File: src/rtl/id_hazard_ctrl.sv
// ---------------------------------------------------------------------------
// id_hazard_ctrl
//   Hazard and stall controller for the IF/ID pipeline register. It compares
//   the decoded ID-stage operands against the EX-stage destination and flag
//   update. On a hazard it holds PC and IF/ID and puts a bubble into ID/EX.
//   A taken branch resolved in ID flushes IF/ID, but only in a cycle that is
//   not stalled. Two saturating performance counters record stalled cycles
//   and flushes.
//
// Ports
//   clk              rising-edge clock
//   reset            asynchronous, active-low reset
//   Rn_id            ID source register 1
//   src2_id          ID source register 2 (already Reg2Loc-selected)
//   uses_src2_id     ID instruction reads src2_id
//   Rd_id            ID Rd, the operand that CBZ tests
//   cbz_id           ID instruction is CBZ
//   cond_id          ID instruction is B.cond
//   branch_taken_id  branch resolved taken in ID this cycle
//   Rd_ex            EX destination register
//   RegWrite_ex      EX instruction writes Rd_ex
//   MemtoReg_ex      EX instruction is a load
//   update_ex        EX instruction sets flags
//   pc_we            PC write enable
//   if_id_we         IF/ID write enable
//   if_id_flush      IF/ID loads a NOP on the next edge
//   id_ex_bubble     ID/EX loads zeroed control on the next edge
//   stall_count      number of stalled cycles, saturating
//   flush_count      number of flushes, saturating
// ---------------------------------------------------------------------------
module id_hazard_ctrl #(
  parameter int CNT_W = 16,
  parameter int XZR   = 31
) (
  input  logic             clk,
  input  logic             reset,
  input  logic [4:0]       Rn_id,
  input  logic [4:0]       src2_id,
  input  logic             uses_src2_id,
  input  logic [4:0]       Rd_id,
  input  logic             cbz_id,
  input  logic             cond_id,
  input  logic             branch_taken_id,
  input  logic [4:0]       Rd_ex,
  input  logic             RegWrite_ex,
  input  logic             MemtoReg_ex,
  input  logic             update_ex,
  output logic             pc_we,
  output logic             if_id_we,
  output logic             if_id_flush,
  output logic             id_ex_bubble,
  output logic [CNT_W-1:0] stall_count,
  output logic [CNT_W-1:0] flush_count
);

  localparam logic [4:0] XZR_IDX = 5'(XZR);

  typedef enum logic {RUN, STALL} state_e;

  state_e           state_q, state_d;
  logic [1:0]       cnt_q, cnt_d;
  logic [CNT_W-1:0] stall_count_q, flush_count_q;

  logic       ex_writes;
  logic       match_rn, match_src2, match_rd;
  logic [1:0] need;
  logic       stall;
  logic       flush;

  // XZR is hard-wired zero, so writing it never creates a dependency.
  assign ex_writes  = RegWrite_ex && (Rd_ex != XZR_IDX);
  assign match_rn   = ex_writes && (Rd_ex == Rn_id);
  assign match_src2 = ex_writes && (Rd_ex == src2_id);
  assign match_rd   = ex_writes && (Rd_ex == Rd_id);

  // CBZ resolves in ID, so a load feeding it needs two bubbles: one to let
  // the load reach MEM and one more for its data to be forwardable to ID.
  // NOTE: every signal driven in always_comb is given a default first, so
  // no path through the block can leave it unassigned and infer a latch.
  always_comb begin
    need = 2'd0;
    if (cbz_id && MemtoReg_ex && match_rd) begin
      need = 2'd2;
    end else if ((MemtoReg_ex && match_rn) ||
                 (MemtoReg_ex && uses_src2_id && match_src2) ||
                 (cbz_id && !MemtoReg_ex && match_rd) ||
                 (cond_id && update_ex)) begin
      need = 2'd1;
    end
  end

  assign stall = ((state_q == RUN) && (need != 2'd0)) || (state_q == STALL);
  // A branch evaluated on stale operands in a stalled cycle is ignored. It
  // is re-evaluated on the first cycle that is not stalled.
  assign flush = branch_taken_id && !stall;

  // STALL ignores the hazard inputs. The bubble already sitting in EX is
  // what would otherwise clear the match.
  always_comb begin
    state_d = state_q;
    cnt_d   = cnt_q;
    unique case (state_q)
      RUN: begin
        if (need == 2'd2) begin
          state_d = STALL;
          cnt_d   = 2'd1;
        end
      end
      STALL: begin
        if (cnt_q == 2'd1) begin
          state_d = RUN;
          cnt_d   = 2'd0;
        end else begin
          cnt_d = cnt_q - 2'd1;
        end
      end
      default: begin
        state_d = RUN;
        cnt_d   = 2'd0;
      end
    endcase
  end

  // NOTE: state is updated with non-blocking assignments, so every register
  // samples values from before the edge, whatever the order of statements.
  always_ff @(posedge clk or negedge reset) begin
    if (!reset) begin
      state_q       <= RUN;
      cnt_q         <= 2'd0;
      stall_count_q <= '0;
      flush_count_q <= '0;
    end else begin
      state_q <= state_d;
      cnt_q   <= cnt_d;
      if (stall && (stall_count_q != '1)) begin
        stall_count_q <= stall_count_q + 1'b1;
      end
      if (flush && (flush_count_q != '1)) begin
        flush_count_q <= flush_count_q + 1'b1;
      end
    end
  end

  // While reset is low, the outputs hold the pipeline frozen with a bubble
  // in ID/EX.
  assign pc_we        = reset && !stall;
  assign if_id_we     = reset && !stall;
  assign id_ex_bubble = !reset || stall;
  assign if_id_flush  = reset && flush;
  assign stall_count  = stall_count_q;
  assign flush_count  = flush_count_q;

endmodule

File: config.mk
export PLATFORM = ihp-sg13g2
export DESIGN_NAME = id_hazard_ctrl
export DESIGN_NICKNAME = d
export VERILOG_FILES = /design/src/rtl/id_hazard_ctrl.sv
export SDC_FILE = /design/constraint.sdc
export NUM_CORES = 1
export LEC_CHECK = 0
export BUFFER_PORTS_ARGS = -buffer_cell sg13g2_buf_2
export CAP_MARGIN = 20
export CORE_MARGIN = 25
export CORE_UTILIZATION = 35
export DETAILED_ROUTE_END_ITERATION = 7
export PLACE_DENSITY = 0.69
export SETUP_SLACK_MARGIN = 0.5
export SYNTH_ARGS = -nofsm -noshare
export SYNTH_HDL_FRONTEND = slang
export SYNTH_SLANG_ARGS = --single-unit
File: constraint.sdc
create_clock -name clk -period 2.5 [get_ports clk]
set_input_delay 0.125 -clock clk [delete_from_list [all_inputs] [get_ports clk]]
set_output_delay 0.125 -clock clk [all_outputs]
set_load 0.005 [all_outputs]
==> reports/qor.txt, run 1 <==
Max Freq: 0.627 GHz
FF+latch area: 1710 µm²
Netlist Area Pre-Place: 3360 µm²
crit path kind: flop to flop
Least-Margin Pin Slew: 0.274 ns
Metal3 wire len: 2800 µm
Buffers on Ports: 64
most frequent cells in the layout: buf_2 (64), dfrbpq_1 (35), xor2_1 (23), inv_1 (18), xnor2_1 (17)
CTS tree: built
Inst Count DP: 253
syn_area_per_cell: 18.1 µm²
Synth Warn #: 1
largest family of logic cells by synthesized area: simple AND/OR/NAND/NOR gates
Starting Density: 36.5%
compound-cell area share of the yosys netlist: 3.29%
# DRC: 0
Metal4 wire length: 139 µm
first-pass GRT wire length: 10,600 µm
core area: 9210 µm²
Starting DRT DRC Count: 65
Diodes inserted: 0
max capacitance violation total: 0
cells along the critical path: nand4_1, nor4_2, and2_2, nand4_1, buf_1, a21o_1, and2_1
Routed WL: 6940 µm
Total Power: 1.64 mW
fillers: 554
CP peak stage delay: 0.26 ns
register area share after synthesis: 51.0%
Cells after Synth: 186
final instance area: 4100 µm²
GP Congestion: 0.501
vias in the first global route: 1,598
fin crit period: 1.59 ns
GRT overflow: 0
max-fanout violation count: 0
mux cell area share after synthesis: 2.16%
Setup crit start kind: flop
Max clock buf depth: 2
clk slew on worst S/H paths: 0.04 ns
Finished Layout Cells: 267
origin of the critical flop-to-flop path: stall_count[1]
Distinct cells, synth: 27
total number of vias: 1,495
flops & latches, synth: 35
Crit Path Max Fanout: 8
Vias/cell: 5.60
Hold Path Class: input pin to async pin
Crit path arrival time: 1.71 ns
Buf+Inv Stages, Crit Path: 1
WL/cell: 26.0 µm
worst r2r path cells: 7
Post-Place Cell Area: 3950 µm²
Worst Setup End Kind: flop
pre-CTS setup slack: 0.865 ns
CTS resizes: 0
Final Worst Setup Slack: 0.905 ns
VDD IR max: 3.97 mV
chip height: 148 µm
Detailed Place HPWL: 5770 µm
total CTS buffers: 9
hold buffers post-CTS: 0
period utilisation layout: 63.8%
crit-path most repeated cell: nand4_1
clock skew after layout: 0.00349 ns
worst skew pair latency: 0.23 ns
synthesis-to-finish area growth: 22.1%
die area: 21,900 µm²
xor/xnor cell area share of the yosys netlist: 17.3%
fin nets: 293
io pins: 65
Die Width: 148 µm
commonest non-fill, non-tap cell in the layout: buf_2
RSZ-0062 raised after global routing: no
flop-to-flop setup slack: 0.91 ns
Total Routing Usage GR: 4.52%
required time worst endpoint: 2.62 ns
slowest CP cell: nand4_1
Antenna Nets Post-Route: 0
max-slew headroom at the worst pin: 89.1%
TritonCTS Sinks: 35
CTS root buffer: buf_4
status: finished clean
setup bufs post-CTS: 0
Net Count, Synth: 215
fraction of layout cells with a size suffix above 1: 28.1%
cell family with most CP delay: simple AND/OR/NAND/NOR gates
htree depth: 3
simple-gate share of the synthesized area: 22.1%
largest net degree at the start of global routing: 9
DRT Metal2 WL: 3990 µm
row cnt: 25
setup TNS: 0 ns
Reg-to-Reg End: stall_count[0]
DR pass1 iterations: 4
Hold Fails Final Rpt: 0
initial antenna violation count: 0
Multi-input gate area: 1510 µm²
Power Density: 399 nW/µm²
final setup vio count: 0
fin. max-slew vios: 0
Leakage: 338 nW
Tapcells: 0
synthesized netlist by cell type:
library cell  instances  area, µm²
a21o_1                2       25.4
a221oi_1              2       29.0
a22oi_1               1       10.8
and2_1                7       63.5
and2_2                1       10.9
and3_1                1       12.7
and4_1                2       29.0
buf_1                 3       21.8
buf_2                 2       18.1
buf_4                 2       29.0
dfrbpq_1             35       1710
inv_1                13       70.8
mux2_1                4       72.6
nand2_1              12       87.1
nand2b_1              2       18.1
nand3_1              11       99.8
nand3b_1              2       25.4
nand4_1              11        120
nor2_1                5       36.3
nor2b_1               1       9.07
nor3_1                8       72.6
nor4_1               11        120
nor4_2                1       21.8
o21ai_1               5       45.4
or2_1                 2       18.1
xnor2_1              17        247
xor2_1               23        334
final cells by class:
cell class	count	area share (%)
Inverter	13	1.72
Clock buffer	9	3.18
Timing Repair Buffer	74	15.9
Multi-Input combinational cell	131	36.7
Sequential cell	35	41.8
Clock inverter	5	0.663
worst max path at each step:
| stage | start | end | slack [ns] | cells past startpoint |
|---|---|---|---|---|
| after floorplan | stall_count[2] | stall_count[1] | 1.19 | 7 |
| after global placement | Rd_ex[0] | flush_count[11] | 0.88 | 9 |
| after detailed placement | Rd_ex[3] | flush_count[4] | 0.86 | 9 |
| after CTS | stall_count[2] | stall_count[0] | 0.91 | 7 |
| after global routing | stall_count[2] | stall_count[1] | 0.78 | 7 |
| final | stall_count[1] | stall_count[0] | 0.91 | 7 |
kinds of logic after synthesis:
| family | after synthesis |
|---|---|
| buf+inv | 20 |
| compound gates | 10 |
| xor+xnor | 40 |
| simple gates | 77 |
| flops | 35 |
| mux | 4 |
metrics by stage:
step                      util (%)  hold slack, ns
after floorplan                  -           0.222
after global placement        42.9           0.276
after detailed placement      42.9           0.285
after CTS                     44.6           0.134
after global routing          44.6           0.121
final                         44.6           0.139
metal layers:
| layer | global-route usage (%) | vias to the layer above | part of all wire (%) |
|---|---|---|---|
| Metal1 | - | 829 | - |
| Metal4 | 0 | 0 | 2.0 |
| Metal2 | 11.9 | 656 | 58 |
| Metal3 | 6.81 | 10 | 40 |
| Metal5 | 0 | - | 0 |
report_power, final:
group          internal, mW  switching (mW)
Combinational         0.176           0.156
Clock                 0.138           0.131
Sequential            0.948          0.0865
worst reg2reg max path: stages, from the launching register on:
cell and delay [ns]:
dfrbpq_1 0.23, nand4_1 0.24, nor4_2 0.20, and2_2 0.15, nand4_1 0.26, buf_1 0.20, a21o_1 0.14, and2_1 0.07
sequential cells by signal, summed over array words and instances, names as in the netlist:
name,cells
flush_count,16
stall_count,16
cnt_q,2
state_q,1
No activity file was read; power rests on OpenSTA's default activity.
==> inputs of run 2 (changes only) <==
--- a/config.mk
+++ b/config.mk
@@ -10,7 +10,7 @@
 export CORE_MARGIN = 25
 export CORE_UTILIZATION = 35
 export DETAILED_ROUTE_END_ITERATION = 7
-export PLACE_DENSITY = 0.69
+export PLACE_DENSITY = 0.72
 export SETUP_SLACK_MARGIN = 0.5
 export SYNTH_ARGS = -nofsm -noshare
 export SYNTH_HDL_FRONTEND = slang
==> constraint.sdc (replaced) <==
create_clock -name clk -period 1.3 [get_ports clk]
set_input_delay 0.065 -clock clk [delete_from_list [all_inputs] [get_ports clk]]
set_output_delay 0.065 -clock clk [all_outputs]
set_load 0.005 [all_outputs]
==> reports/qor.txt, run 2 (synthesized netlist as in run 1, its figures left out) <==
Power Density: 686 nW/µm² (+72%)
most frequent cells in the layout: buf_2 (63), buf_1 (49), xor2_1 (23), dfrbpq_1 (20)
fraction of layout cells with a size suffix above 1: 41.6% (+14 points)
TritonCTS Sinks: 35 (unchanged)
required time worst endpoint: 1.40 ns (-1.22 ns)
Antenna Nets Post-Route: 0 (unchanged)
CTS tree: built
Leakage: 288 nW (-15%)
Seq pwr share: 54.9% (-8.4 points)
htree depth: 3 (unchanged)
Metal3 wire len: 3170 µm (+13%)
DRT Metal2 WL: 5060 µm (+27%)
clock skew after layout: 0.00534 ns (+0.00185 ns)
total CTS buffers: 9 (unchanged)
GRT overflow: 0 (unchanged)
Diodes inserted: 0 (unchanged)
DR pass1 iterations: 4 (unchanged)
# DRC: 0 (unchanged)
Power Internal: 2.77 mW (+120%)
worst r2r path cells: 8 (+1)
Max Freq: 0.795 GHz (+27%)
VDD IR max: 7.66 mV (+93%)
Total Routing Usage GR: 5.35% (+0.83 points)
fin nets: 351 (+20%)
Comb pwr share: 30.2% (+9.9 points)
period utilisation layout: 96.8% (+33 points)
Detailed Place HPWL: 6150 µm (+6.6%)
Setup crit start kind: flop
Starting Density: 36.5% (unchanged)
Die Width: 148 µm (unchanged)
status: finished clean
Crit path arrival time: 1.36 ns (-0.35 ns)
CTS root buffer: buf_4
max-fanout violation count: 0 (unchanged)
final setup vio count: 0 (unchanged)
core area: 9210 µm² (unchanged)
Routed WL: 8600 µm (+24%)
largest net degree at the start of global routing: 9 (unchanged)
initial antenna violation count: 0 (unchanged)
total number of vias: 1,827 (+22%)
row cnt: 25 (unchanged)
Metal4 wire length: 370 µm (+170%)
chip height: 148 µm (unchanged)
switching power: 0.866 mW (+130%)
Tapcells: 0 (unchanged)
hold buffers post-CTS: 0 (unchanged)
GP Congestion: 0.512 (+2.1%)
WL/cell: 26.3 µm (+1.2%)
Sw Ratio: 23.8% (+1.0 points)
max-slew headroom at the worst pin: 89.3% (+0.23 points)
Crit Path Max Fanout: 6 (-2)
Hold Path Class: input pin to async pin
Hold Fails Final Rpt: 0 (unchanged)
vias in the first global route: 1,897 (+19%)
Clk network pwr share: 15.0% (-1.4 points)
clk slew on worst S/H paths: 0.04 ns (about the same)
die area: 21,900 µm² (unchanged)
Starting DRT DRC Count: 112 (+72%)
io pins: 65 (unchanged)
Vias/cell: 5.59 (-0.22%)
fin crit period: 1.26 ns (-0.337 ns)
worst skew pair latency: 0.23 ns (about the same)
Least-Margin Pin Slew: 0.268 ns (-0.00574 ns)
first-pass GRT wire length: 12,700 µm (+20%)
final core utilization: 57.5% (+13 points)
RSZ-0062 raised after global routing: yes
crit path kind: flop to flop
Max clock buf depth: 2 (unchanged)
Worst Setup End Kind: flop
flop-to-flop setup slack: 0.04 ns (-0.86 ns)
commonest non-fill, non-tap cell in the layout: buf_2
Finished Layout Cells: 327 (+22%)
max capacitance violation total: 0 (unchanged)
fin. max-slew vios: 0 (unchanged)
Inst Count DP: 273 (+7.9%)
Buffers on Ports: 64 (unchanged)
synthesis-to-finish area growth: 57.6%
run 2: cell types whose count changed in the layout (fill, tap and decap cells not counted), moves of 7 or more:
| cell | before | now |
|---|---|---|
| dfrbpq_1 | 35 | 20 |
| buf_16 | 0 | 9 |
| nor4_2 | 1 | 12 |
| buf_1 | 10 | 49 |
| nor3_2 | 0 | 7 |
| nor4_1 | 11 | 0 |
| nor3_1 | 8 | 1 |
| buf_8 | 0 | 11 |
| dfrbpq_2 | 0 | 15 |
run 2: through the flow:
| stage | hold slack (ns) | power [mW] | area (µm²) | TNS (ns) | setup slack, ns |
|---|---|---|---|---|---|
| after floorplan | 0.162 | 2.44 | 3600 | 0 | 0.0895 |
| after global placement | 0.263 | 2.81 | 4350 | -0.0603 | -0.0210 |
| after detailed placement | 0.274 | 2.84 | 4350 | -0.269 | -0.0565 |
| after CTS | 0.0708 | 3.47 | 4940 | 0 | 0.0288 |
| after global routing | 0.0673 | 3.82 | 5300 | -0.597 | -0.0573 |
| final | 0.0840 | 3.63 | 5300 | 0 | 0.0421 |
run 2: what timing repair did:
action | 4_1_cts | 5_1_grt
resized for setup | 22 | 28
pin swaps | 22 | 40
gates cloned | 0 | 0
setup buffers | 29 | 9
setup endpoints to repair | 36 | 39
run 2: cell type report:
class,instances,area [µm²]
Clock buffer,11,145
Timing Repair Buffer,132,1610
Clock inverter,5,27.2
Fill cell,486,3910
Multi-Input combinational cell,131,1700
Sequential cell,35,1740
Inverter,13,72.6
run 2: path summary, 6_finish.rpt:
kind,start,end
setup / recovery,stall_count[1],stall_count[5]
hold / removal,reset,stall_count[4]
setup reg to reg,stall_count[1],stall_count[5]
hold reg to reg,flush_count[13],flush_count[13]
max in group asynchronous,reset,flush_count[13]
min in group clk,MemtoReg_ex,state_q
run 2: routing by layer:
layer   GRT usage [%]  share of wire, %  vias up
Metal1              -                 -      946
Metal2           14.8                59      833
Metal3           7.34                37       48
Metal4          0.189               4.3        0
Metal5              0                 0        -
run 2: worst max-delay path, cell delays in order, from the launching register on:
cell      delay [ns]
dfrbpq_2        0.19
nand4_1         0.18
nor4_2          0.15
and2_2          0.16
nand4_1         0.10
buf_4           0.13
buf_8           0.08
nand3_1         0.05
xnor2_1         0.09
run 2: power groups by stage:
| stage | registers, mW | logic (mW) | clock network (mW) |
|---|---|---|---|
| 2_1_floorplan | 2.01 | 0.430 | 0 |
| 3_3_place_gp | 2.02 | 0.798 | 0 |
| 3_5_place_dp | 2.02 | 0.817 | 0 |
| 4_1_cts | 1.99 | 0.918 | 0.564 |
| 5_1_grt | 2.02 | 1.20 | 0.606 |
| 6_report | 1.99 | 1.10 | 0.544 |
